`src/rtl/pipe_pkg.sv`:
```
// Shared pipeline types: the ID/EX control bundle, its bubble value and ALUOp classes.
// No logic and no latency; the bubble is all zeros so that a squashed slot has no side effects.
package pipe_pkg;

  localparam int CTRL_W = 8;

  localparam logic [1:0] ALUOP_ADD   = 2'b00;
  localparam logic [1:0] ALUOP_SUB   = 2'b01;
  localparam logic [1:0] ALUOP_FUNCT = 2'b10;

  typedef struct packed {
    logic       regWrite;
    logic       memtoReg;
    logic       memRead;
    logic       memWrite;
    logic       aluSrc;
    logic       regDst;
    logic [1:0] aluOp;
  } ctrl_t;

  localparam ctrl_t CTRL_BUBBLE = '0;

  typedef enum logic {
    IDLE,
    HOLD
  } stallState_t;

endpackage

```
`src/rtl/load_use_detect.sv`:
```
// Load-use compare between the load in EX and the source registers of the instruction in ID.
// Purely combinational, zero latency; it only detects the hazard and never applies backpressure.
module load_use_detect (
  input  logic       exMemRead,
  input  logic [4:0] exRt,
  input  logic [4:0] idRs,
  input  logic [4:0] idRt,
  output logic       hazard
);

  // $0 is hardwired to zero, so a load into it can never be a real dependency.
  assign hazard = exMemRead && (exRt != 5'd0) && ((exRt == idRs) || (exRt == idRt));

endmodule

```
`src/rtl/id_ex_hazard_stage.sv`:
```
// ID/EX pipeline register with load-use stall FSM; 1-cycle register latency.
// Backpressure: while Stall=1, PCWrite/IF_ID_Write drop and bubbles are loaded; Flush overrides.
module id_ex_hazard_stage
  import pipe_pkg::*;
#(
  parameter int unsigned STALL_CYCLES = 1
) (
  input  logic        clk,
  input  logic        rst_n,
  input  logic [4:0]  IF_ID_RegisterRs,
  input  logic [4:0]  IF_ID_RegisterRt,
  input  logic [4:0]  IF_ID_RegisterRd,
  input  logic        ID_RegWrite,
  input  logic        ID_MemtoReg,
  input  logic        ID_MemRead,
  input  logic        ID_MemWrite,
  input  logic        ID_ALUSrc,
  input  logic        ID_RegDst,
  input  logic [1:0]  ID_ALUOp,
  input  logic [31:0] ID_ReadData1,
  input  logic [31:0] ID_ReadData2,
  input  logic [31:0] ID_SignExtImm,
  input  logic [31:0] ID_PCPlus4,
  input  logic        Flush,
  output logic        PCWrite,
  output logic        IF_ID_Write,
  output logic        Stall,
  output logic        ID_EX_RegWrite,
  output logic        ID_EX_MemtoReg,
  output logic        ID_EX_MemRead,
  output logic        ID_EX_MemWrite,
  output logic        ID_EX_ALUSrc,
  output logic        ID_EX_RegDst,
  output logic [1:0]  ID_EX_ALUOp,
  output logic [31:0] ID_EX_ReadData1,
  output logic [31:0] ID_EX_ReadData2,
  output logic [31:0] ID_EX_SignExtImm,
  output logic [31:0] ID_EX_PCPlus4,
  output logic [4:0]  ID_EX_RegisterRs,
  output logic [4:0]  ID_EX_RegisterRt,
  output logic [4:0]  ID_EX_RegisterRd,
  output logic [15:0] StallCount
);

  localparam logic [2:0] REM_INIT = 3'(STALL_CYCLES - 1);

  stallState_t state;
  logic [2:0]  remaining;
  ctrl_t       idCtrl;
  ctrl_t       exCtrl;
  logic        hazard;

  assign idCtrl = {ID_RegWrite, ID_MemtoReg, ID_MemRead, ID_MemWrite, ID_ALUSrc, ID_RegDst, ID_ALUOp};

  assign ID_EX_RegWrite = exCtrl.regWrite;
  assign ID_EX_MemtoReg = exCtrl.memtoReg;
  assign ID_EX_MemRead  = exCtrl.memRead;
  assign ID_EX_MemWrite = exCtrl.memWrite;
  assign ID_EX_ALUSrc   = exCtrl.aluSrc;
  assign ID_EX_RegDst   = exCtrl.regDst;
  assign ID_EX_ALUOp    = exCtrl.aluOp;

  load_use_detect uDetect (
    .exMemRead (exCtrl.memRead),
    .exRt      (ID_EX_RegisterRt),
    .idRs      (IF_ID_RegisterRs),
    .idRt      (IF_ID_RegisterRt),
    .hazard    (hazard)
  );

  // The first stall cycle comes straight from the compare; HOLD only covers the extra ones.
  assign Stall       = !Flush && ((state == HOLD) || hazard);
  assign PCWrite     = !Stall;
  assign IF_ID_Write = !Stall;

  always_ff @(posedge clk) begin
    if (!rst_n) begin
      state            <= IDLE;
      remaining        <= '0;
      exCtrl           <= CTRL_BUBBLE;
      ID_EX_ReadData1  <= '0;
      ID_EX_ReadData2  <= '0;
      ID_EX_SignExtImm <= '0;
      ID_EX_PCPlus4    <= '0;
      ID_EX_RegisterRs <= '0;
      ID_EX_RegisterRt <= '0;
      ID_EX_RegisterRd <= '0;
      StallCount       <= '0;
    end else begin
      exCtrl           <= (Stall || Flush) ? CTRL_BUBBLE : idCtrl;
      ID_EX_ReadData1  <= ID_ReadData1;
      ID_EX_ReadData2  <= ID_ReadData2;
      ID_EX_SignExtImm <= ID_SignExtImm;
      ID_EX_PCPlus4    <= ID_PCPlus4;
      ID_EX_RegisterRs <= IF_ID_RegisterRs;
      ID_EX_RegisterRt <= IF_ID_RegisterRt;
      ID_EX_RegisterRd <= IF_ID_RegisterRd;

      if (Stall && (StallCount != 16'hFFFF)) begin
        StallCount <= StallCount + 16'd1;
      end

      if (Flush) begin
        state     <= IDLE;
        remaining <= '0;
      end else begin
        case (state)
          IDLE: begin
            if (Stall && (STALL_CYCLES > 1)) begin
              state     <= HOLD;
              remaining <= REM_INIT;
            end
          end
          HOLD: begin
            remaining <= remaining - 3'd1;
            if (remaining == 3'd1) begin
              state <= IDLE;
            end
          end
          default: state <= IDLE;
        endcase
      end
    end
  end

endmodule
```
`config.mk`:
```
export PLATFORM = asap7
export DESIGN_NAME = id_ex_hazard_stage
export DESIGN_NICKNAME = d
export VERILOG_FILES = /design/src/rtl/pipe_pkg.sv /design/src/rtl/load_use_detect.sv /design/src/rtl/id_ex_hazard_stage.sv
export SDC_FILE = /design/constraint.sdc
export NUM_CORES = 1
export LEC_CHECK = 0
export BUFFER_PORTS_ARGS = -buffer_cell BUFx3_ASAP7_75t_R
export CAP_MARGIN = 20
export CORE_ASPECT_RATIO = 0.5
export CORE_MARGIN = 1
export CORE_UTILIZATION = 47
export CORNER = WC
export DETAILED_ROUTE_END_ITERATION = 10
export PLACE_DENSITY = 0.78
export SLEW_MARGIN = 20
export SYNTH_ARGS = -nofsm -noshare
export SYNTH_HDL_FRONTEND = slang
export SYNTH_SLANG_ARGS = --single-unit
export TNS_END_PERCENT = 5
```
`constraint.sdc`:
```
# times in ps, capacitances in fF
create_clock -name clk -period 700 [get_ports clk]
set_input_delay 140 -clock clk [delete_from_list [all_inputs] [get_ports clk]]
set_output_delay 140 -clock clk [all_outputs]
set_load 1 [all_outputs]
```
Word level (Yosys, flattened, before mapping) --
Index checks and enable logic that the tools add are counted.
Word-level totals: register bits 171, input bits 154, output and inout port bits 170, logic and storage cells 39
Cells by class: $add $sub $neg 2, equality and inequality tests 4, multiplexer cells 1, bitwise operators 2, reductions and logical operators 13
Operators with widths (number):
- adder 16 x 1 -> 16 bit, second input constant | 1
- inequality test 16 bit, second input constant | 1
- equality test 5 bit | 2
- nonzero test 5 bit | 1
- logical AND 1 bit | 4
- OR reduction 2 bit | 2
- equality test 3 x 1 -> 1 bit, second input constant | 1
- logical OR 1 bit | 3
- OR reduction 3 bit | 1
- subtractor 3 x 1 -> 3 bit, second input constant | 1
- logical NOT 1 bit | 2
- inverter 1 bit | 2
- 2-to-1 mux 1 bit | 1

Depth between registers and ports, before layout --
Gate-level depths: netlist of the first run.
depth in word-level cells 7, gate-level depth with buffers 9, mapped depth without buffers 6

By module --
Synthesis of the first run repeated with hierarchy kept, for this count alone.
Unflattened totals: cells, all modules 609, area, all modules 82.567 um^2
Modules (own cells, without submodules):
- id_ex_hazard_stage | times used 1, cells an instance 594, area an instance 80.292 um^2, sequential area each 49.864 um^2
- load_use_detect | times used 1, cells an instance 15, area an instance 2.274 um^2, sequential area each 0.000 um^2

Worst setup path after synthesis of the first run --
Ideal clock, no wire load.
kind input to register, start input IF_ID_RegisterRs[4], end register StallCount[3], library setup time 27.6 ps, arrival time 488.6 ps, data required time 672.4 ps, slack 183.8 ps, stages 8, buffers on the path 2, cell sequence XNOR2x2 OR5x1 AND3x1 OR3x1 BUFx3 OAI21x1 OA211x2 BUFx2
Between the ends: cells in the longest elaborated chain, start to end 6
RTL lines:
- start, declared | line id_ex_hazard_stage.sv:10 | input logic [4:0] IF_ID_RegisterRs,
- equality test 5 bit | line load_use_detect.sv:12 | assign hazard = exMemRead && (exRt != 5'd0) && ((exRt == idRs) || (exRt == idRt));
- logical OR 1 bit | line load_use_detect.sv:12
- logical AND 1 bit | line load_use_detect.sv:12
- logical OR 1 bit | line id_ex_hazard_stage.sv:72 | assign Stall = !Flush && ((state == HOLD) || hazard);
- logical AND 1 bit | line id_ex_hazard_stage.sv:72
- logical AND 1 bit | line id_ex_hazard_stage.sv:99 | if (Stall && (StallCount != 16'hFFFF)) begin
- end signal, assigned | line id_ex_hazard_stage.sv:100 | StallCount <= StallCount + 16'd1;
- end, declared | line id_ex_hazard_stage.sv:42 | output logic [15:0] StallCount
Every way passes these cells. A chain may end at the register's enable or synchronous reset.

Worst setup path after layout of the first run --
start register ID_EX_RegisterRt[4], end output Stall
Between the ends: cells in the longest elaborated chain, start to end 5, elaborated cells between the ends (all ways) 8, classes of those cells 2 x eq/ne; 6 x reduce/logical
RTL lines:
- start, declared | line id_ex_hazard_stage.sv:40 | output logic [4:0] ID_EX_RegisterRt,
- start signal, assigned | line id_ex_hazard_stage.sv:96 | ID_EX_RegisterRt <= IF_ID_RegisterRt;
- equality test 5 bit / nonzero test 5 bit (equally long branches) | line load_use_detect.sv:12
- logical OR 1 bit / logical AND 1 bit (equally long branches) | line load_use_detect.sv:12
- logical AND 1 bit * | line load_use_detect.sv:12
- logical OR 1 bit * | line id_ex_hazard_stage.sv:72
- logical AND 1 bit * | line id_ex_hazard_stage.sv:72
- end, declared | line id_ex_hazard_stage.sv:27 | output logic Stall,
Mark *: on every way between the ends. The rest lies on a longest branch, timed or not.

==> results of run 1 <==
==> stage by stage <==
step / worst slack, ps / cells
after CTS: 53.64 / 1004
after global placement: 142.5 / 972
after floorplan: 183.8 / 608
final: 61.45 / 1004
after global routing: 43.64 / 1004
after detailed placement: 141.4 / 972
==> worst max-delay path: cells and delay by family, from the launching register on <==
kind                      cells  cell delay [ps]
AOI/OAI and AO/OA             2               83
xor gates and xnor gates      1               67
buffers and inverters         2               44
DFF                           1              102
and+or+nand+nor               1               79
==> registers in the layout, summed over array words and instances (netlist names), 3 cells and up <==
signal	cells
ID_EX_PCPlus4	32
ID_EX_ReadData1	32
ID_EX_ReadData2	32
ID_EX_SignExtImm	32
StallCount	16
ID_EX_RegisterRd	5
ID_EX_RegisterRs	5
ID_EX_RegisterRt	5
remaining	3
==> cell type report <==
type,instances,area [um2]
clock buffer,24,4.826
clock inverter,8,1.225
fill,890,55.01
inverter,173,7.567
multi-input combinational,236,22.66
sequential,171,49.86
tap,68,1.983
timing repair buffer,324,28.39
==> power breakdown <==
part	internal (mW)	switching, mW	total [mW]
Clock	0.118	0.0867	0.204
Sequential	0.234	0.00318	0.238
Combinational	0.0371	0.0177	0.0558
==> Yosys cell counts <==
cell                    n
AND2x2_ASAP7_75t_R    149
AND3x1_ASAP7_75t_R     18
AND4x1_ASAP7_75t_R      1
AO21x1_ASAP7_75t_R      7
AO31x2_ASAP7_75t_R      1
AO32x1_ASAP7_75t_R      1
AOI21x1_ASAP7_75t_R     1
BUFx2_ASAP7_75t_R      25
BUFx3_ASAP7_75t_R       1
BUFx6f_ASAP7_75t_R      2
DFFHQNx1_ASAP7_75t_R  171
INVx1_ASAP7_75t_R     173
NAND2x1_ASAP7_75t_R     2
NOR2x1_ASAP7_75t_R      5
NOR3x1_ASAP7_75t_R      2
OA211x2_ASAP7_75t_R     6
OA21x2_ASAP7_75t_R      2
OAI21x1_ASAP7_75t_R     6
OR2x2_ASAP7_75t_R       3
OR2x4_ASAP7_75t_R       1
OR3x1_ASAP7_75t_R       8
OR4x1_ASAP7_75t_R       2
OR5x1_ASAP7_75t_R       6
OR5x2_ASAP7_75t_R       2
XNOR2x2_ASAP7_75t_R    13
==> per-layer routing <==
layer  GRT usage [%]  part of all wire, %  vias to the layer above
M7                 0                    0                        -
M6                 0                    0                        0
M5             7.587                   15                        0
M4             4.505                   10                      246
M3             17.56                   44                      405
M2             15.80                   31                     2518
M1                 -                    -                     2355
==> cell families after synthesis <==
kind of cell              count (synthesis)  synth area share, %
AOI/OAI and AO/OA                        24                3.260
DFF                                     171                60.60
buffers and inverters                   201                11.87
and+or+nand+nor                         199                21.74
xor gates and xnor gates                 13                2.534
==> worst paths after layout <==
kind / slack (ps) / cells after the start / to
worst max-delay path: 61 / 6 / Stall
worst min-delay path: 37 / 2 / ID_EX_MemRead
worst max register to register: 175 / 6 / StallCount[7]
worst min register to register: 79 / 1 / StallCount[15]
==> results.txt, run 1 <==
- Setup repair after global routing left no endpoint under its margin.
- Largest stage delay on the critical path: 102 ps
- Relative max-transition margin: 38.43%
* Number of failing setup endpoints in the final timing report: 0
* Net Count, Synth: 762
* GRT Util Overall: 9.102%
* TritonCTS clock tree: built
* Hold Vio Cnt, Final: 0
- Skew-Pair Late Insertion Delay: 124 ps
- Area contributors post-synth: DFFHQNx1_ASAP7_75t_R (61%), AND2x2_ASAP7_75t_R (16%), INVx1_ASAP7_75t_R (9.2%)
* Max stage delay cell, worst path: DFFHQNx1_ASAP7_75t_R
- Library cell occupying the most area in the post-synthesis netlist: DFFHQNx1_ASAP7_75t_R
* Share of the yosys chip area belonging to registers: 60.60%
- For this run, the number of Yosys warnings is 1.
- Root Driver: BUFx4_ASAP7_75t_R
* M3 wire len: 759 um
- The die is 20.71 um wide.
* Period Utilization, post-route: 91.22%
- The area growth from synthesis to layout is 41.58%.
- Kind of start point of the critical path: flip-flop
- Post-synthesis sequential element count: 171
- The first routing iteration left 125 violations.
* Data required, critical path: 560 ps
- The detailed router placed 5,524 vias in this run.
* Status: finished clean
- Total die area: 235.2 um2
* Clock-pin slew on the worst setup and hold paths: 24 ps
- Beginning of the critical path: ID_EX_RegisterRt[4]
* Overall power after layout: 0.4983 mW
* Unique cell type count in the Yosys netlist: 25
- Wire length the detailed router placed on M2: 539 um
* Layout Nets: 1,077
- Synth Instances: 608
* CTS hold repair buffers: 0
* Worst voltage drop across the vdd grid: 1.433 mV
- After detailed routing, the number of remaining DRC violations is 0.
* Startpoint of the worst-slack reg-to-reg timing path: StallCount[2]
* Commonest non-fill, non-tap cell in the layout: BUFx3_ASAP7_75t_R
- Power density of the placed cells: 4277 nW/um2
- Number of antenna-violating nets in the routed design: 0
* Worst hold margin: 36.65 ps
* Total routed wirelength: 1.741 mm
* Start point of the worst hold path: ID_MemRead
* Skew final: 8.217 ps
* Number of detailed-routing iterations run before antenna repair: 3
* Number of top-level pins: 324
* Half-perimeter wire length after detailed placement: 1.429 mm
* Final worst path period need: 638.5 ps
- The post-route netlist has 56.94% of its cells at a drive strength greater than 1.
- Vias in the first global route: 5,684
- Detailed-route vias per instance: 5.502
- Detail-routed net length per standard cell: 1.734 um
- After synthesis, the largest area contributor takes up 60.60% of total cell area.
* Maximum number of pins on one net before global-route repair: 86
- Max Clock Freq: 1566 MHz
* Kind of critical path: flip-flop to output pin
- From bottom edge to top edge, the die measures 11.36 um.
- The final number of max-transition violations is 0.
- M4 Wirelength: 177 um
* Routability congestion estimate: 0.5578
- The worst hold path belongs to the class input port to flip-flop.
- At the worst endpoint, the arrival time is 499 ps.
- Netlist area before placement: 82.29 um2
* Design Area, Final: 116.5 um2
* Most frequent cells in the layout: BUFx3_ASAP7_75t_R (322), INVx1_ASAP7_75t_R (173), DFFHQNx1_ASAP7_75t_R (171)
- CTS sink cnt: 171
* Number of buffers created by CTS: 17
- For this design the static power due to leakage is 1643 nW.
- The worst setup path is captured at an output pin.
- Buffers placed on the I/O ports in this run total 323.
- CP dominant cell by count: AO21x1_ASAP7_75t_R
- Post-CTS Resized: 0
* Setup repair bufs after CTS: 0
- Buffer depth of the longest clock path: 2
* Average footprint of a synthesized cell: 0.1353 um2
- Total cell area at the placement stage: 110.5 um2
* Maximum fanout along the worst path: 4
* Overflow after GRT: 0
- The critical path goes through XNOR2x2, OR5x1, AO21x1, AO21x1, INVx1, BUFx3.
- Across the run, the number of max-cap violations was 0.
- Wire length of the first global-routing pass: 2.661 mm
- N_diodes: 0
- FP Rows: 34
- After routing, the total negative slack on setup checks comes to 0 ps.
- Initial Utilization: 47.98%
- Core ar.: 171.5 um2
- For the pin with the worst max-slew slack, the measured transition is 197.0 ps.
* Post-layout util: 67.93%
* CTS HTree Levels: 4
Note: power is estimated with default switching activity, not from simulation.
==> inputs of run 2 (changes only) <==
Settings changed: CORE_UTILIZATION 47 to 35, PLACE_DENSITY 0.78 to 0.61.
==> run 2 against run 1 <==
Sequential cell count unchanged. Critical endpoint unchanged. Worst hold slack better by 11 ps. Total power up 9.3%. Routed wire length up 8.3%. Non-clock buffer count unchanged. Register-to-register slack worse by 4 ps.
==> results.txt, run 2 (same netlist as run 1, synthesis figures left out) <==
* Total die area: 304.2 um2 (+29%)
- The max-slew headroom at the worst pin is 33.71% (-4.7 points).
- Critical path capture point: Stall
- The count of buffers added by post-CTS timing repair for setup is 0 (unchanged).
- The total power consumption of the routed design came to 0.5447 mW (+9.3%).
- Period Utilization, post-route: 89.18% (-2.0 points)
* Wire length the detailed router placed on M2: 593 um (+10%)
* Skew-Pair Late Insertion Delay: 114 ps (-10 ps)
- Number of buffers created by CTS: 17 (unchanged)
* Maximum number of pins on one net before global-route repair: 84 (-2.3%)
- The leftover overflow at the end of global routing came to 0 (unchanged).
* TritonCTS clock tree: built
- The width of the die is 23.68 um (+14%).
- Root Driver: BUFx8_ASAP7_75t_R
* Reg2Reg Depth: 6 (unchanged)
- The number of placement rows came to 39 (+15%).
* Data arrival time of the critical path: 484 ps (-14 ps)
- The multi-input combinational cell area came to 22.66 um2 (unchanged).
- Fraction of layout cells with a size suffix above 1: 56.90% (about the same)
- Number of failing setup endpoints in the final timing report: 0 (unchanged)
- Total number of vias: 5,603 (+1.4%)
- The ratio of routed vias to standard cells is 5.531 (+0.53%).
* Skew final: 9.965 ps (+1.747 ps)
- The maximum fanout encountered on the critical timing path came to 4 (unchanged).
* Max_cap viols: 0 (unchanged)
- The highest clock rate is 1602 MHz (+2.3%).
- The top-level port count was 324 (unchanged).
- Initial DRC count: 100 (-20%)
* Routability congestion estimate: 0.5279 (-5.4%)
- The most critical setup path has its startpoint at ID_EX_RegisterRt[4].
* Setup TNS after final layout: 0 ps (unchanged)
- The overall global routing resource usage was 7.698% (-1.4 points).
- The storage element area was 49.86 um2 (unchanged).
* Kind of start point of the critical path: flip-flop
- Count of pins over their slew limit: 0 (unchanged)
- In the layout the commonest cells are BUFx3_ASAP7_75t_R (322), INVx1_ASAP7_75t_R (173), DFFHQNx1_ASAP7_75t_R (171).
* N_diodes: 0 (unchanged)
* Kind of critical path: flip-flop to output pin
- The initial standard-cell utilization of the core was 36.09% (-12 points).
- CTS hold repair buffers: 0 (unchanged)
* Number of detailed-routing iterations run before antenna repair: 4 (+1)
* PnR worst setup slack: 75.76 ps (+14.31 ps)
- The TritonCTS sink count came to 171 (unchanged).
- Total routed wirelength: 1.885 mm (+8.3%)
* End of the worst register-to-register path: StallCount[7]
* Number of inserted filler cells in the final layout: 1,163 (+31%)
- STA classifies the critical path endpoint as an output pin.
- The routed length on M4 came to 164 um (-7.3%).
- R2R setup slack: 170 ps (-4 ps)
* Post-place setup slack: 142.1 ps (+0.7250 ps)
- The highest ir drop seen on vdd is 3.761 mV (+160%).
* Layout Area Growth over Synthesis: 43.27%
- Setup repair after global routing left no endpoint under its margin.
- DR DRC count: 0 (unchanged)
* Hold Vio Cnt, Final: 0 (unchanged)
- The slew at the pin closest to its max-slew limit was 212.1 ps (+15.09 ps).
* Design Area, Final: 117.9 um2 (+1.2%)
- The static leakage is 1680 nW (+2.2%).
- Buffer depth of the longest clock path: 2 (unchanged)
* Final instance count without filler cells: 1,013 (+0.90%)
- Final worst path period need: 624.2 ps (-14.31 ps)
* Tightest Hold Check Type: input port to flip-flop
- Status: finished clean
- The via count of the first global-routing pass came to 5,728 (+0.77%).
- The number of nets in the layout was 1,077 (unchanged).
* Clock-pin slew on the worst setup and hold paths: 19 ps (-5 ps)
* Wire length of the first global-routing pass: 2.868 mm (+7.8%)
- Post-CTS Resized: 0 (unchanged)
- CTS HTree Levels: 4 (unchanged)
- Number of antenna-violating nets in the routed design: 0 (unchanged)
- Startpoint of the worst-slack reg-to-reg timing path: StallCount[3]
- Vertical die dimension: 12.84 um (+13%)
- Cell Count Post-Placement: 982 (+1.0%)
- Total cell area at the placement stage: 110.8 um2 (+0.29%)
* M3 wire len: 824 um (+8.6%)
- Detail-routed net length per standard cell: 1.861 um (+7.3%)
* Data required, critical path: 560 ps (about the same)
- The power per standard cell area is 4620 nW/um2 (+8.0%).
* Core ar.: 228.0 um2 (+33%)
* Buffers on Ports: 323 (unchanged)
- The library cell used most frequently in the layout, excluding fill and tap cells, is BUFx3_ASAP7_75t_R.
- Half-perimeter wire length after detailed placement: 1.558 mm (+9.1%)
==> run 2: critical path, cell delays in order (launching register included) <==
cell	delay [ps]
DFFHQNx1_ASAP7_75t_R	99
XNOR2x2_ASAP7_75t_R	66
OR5x1_ASAP7_75t_R	77
AO21x1_ASAP7_75t_R	40
AO21x1_ASAP7_75t_R	42
INVx1_ASAP7_75t_R	19
BUFx3_ASAP7_75t_R	27
==> run 2: layer usage <==
layer / part of all wire, % / GRT usage [%]
M7: 0 / 0
M6: 0 / 0
M5: 16 / 6.998
M4: 8.7 / 4.256
M3: 44 / 13.92
M2: 31 / 13.45
==> run 2: where the power goes <==
part	switching, mW	total (mW)	internal (mW)
registers	0.00318	0.239	0.236
logic	0.0178	0.0560	0.0372
clock network	0.0887	0.249	0.161
==> run 2: worst min path at each step <==
| stage | startpoint | end | slack, ps | cells past startpoint |
|---|---|---|---|---|
| 6_report | ID_MemRead | ID_EX_MemRead | 48 | 2 |
| 5_1_grt | ID_MemRead | ID_EX_MemRead | 41 | 2 |
| 4_1_cts | ID_MemRead | ID_EX_MemRead | 45 | 2 |
| 3_5_place_dp | StallCount[15] | StallCount[15] | 79 | 1 |
| 3_3_place_gp | StallCount[15] | StallCount[15] | 79 | 1 |
| 2_1_floorplan | StallCount[15] | StallCount[15] | 76 | 1 |
==> run 2: cell type report <==
class,instances,share of cell area (%)
Sequential cell,171,42.30
Timing Repair Buffer,324,24.10
Multi-Input combinational cell,236,19.22
Inverter,173,6.418
Clock buffer,28,5.850
Tap cell,78,1.929
Clock inverter,3,0.1855
==> run 2: metrics by stage <==
| step | util [%] | hold WS [ps] |
|---|---|---|
| floorplan | - | 76.07 |
| global placement | 48.58 | 78.52 |
| detailed placement | 48.58 | 79.36 |
| CTS | 51.70 | 44.71 |
| global route | 51.70 | 41.07 |
| finish | 51.70 | 47.69 |
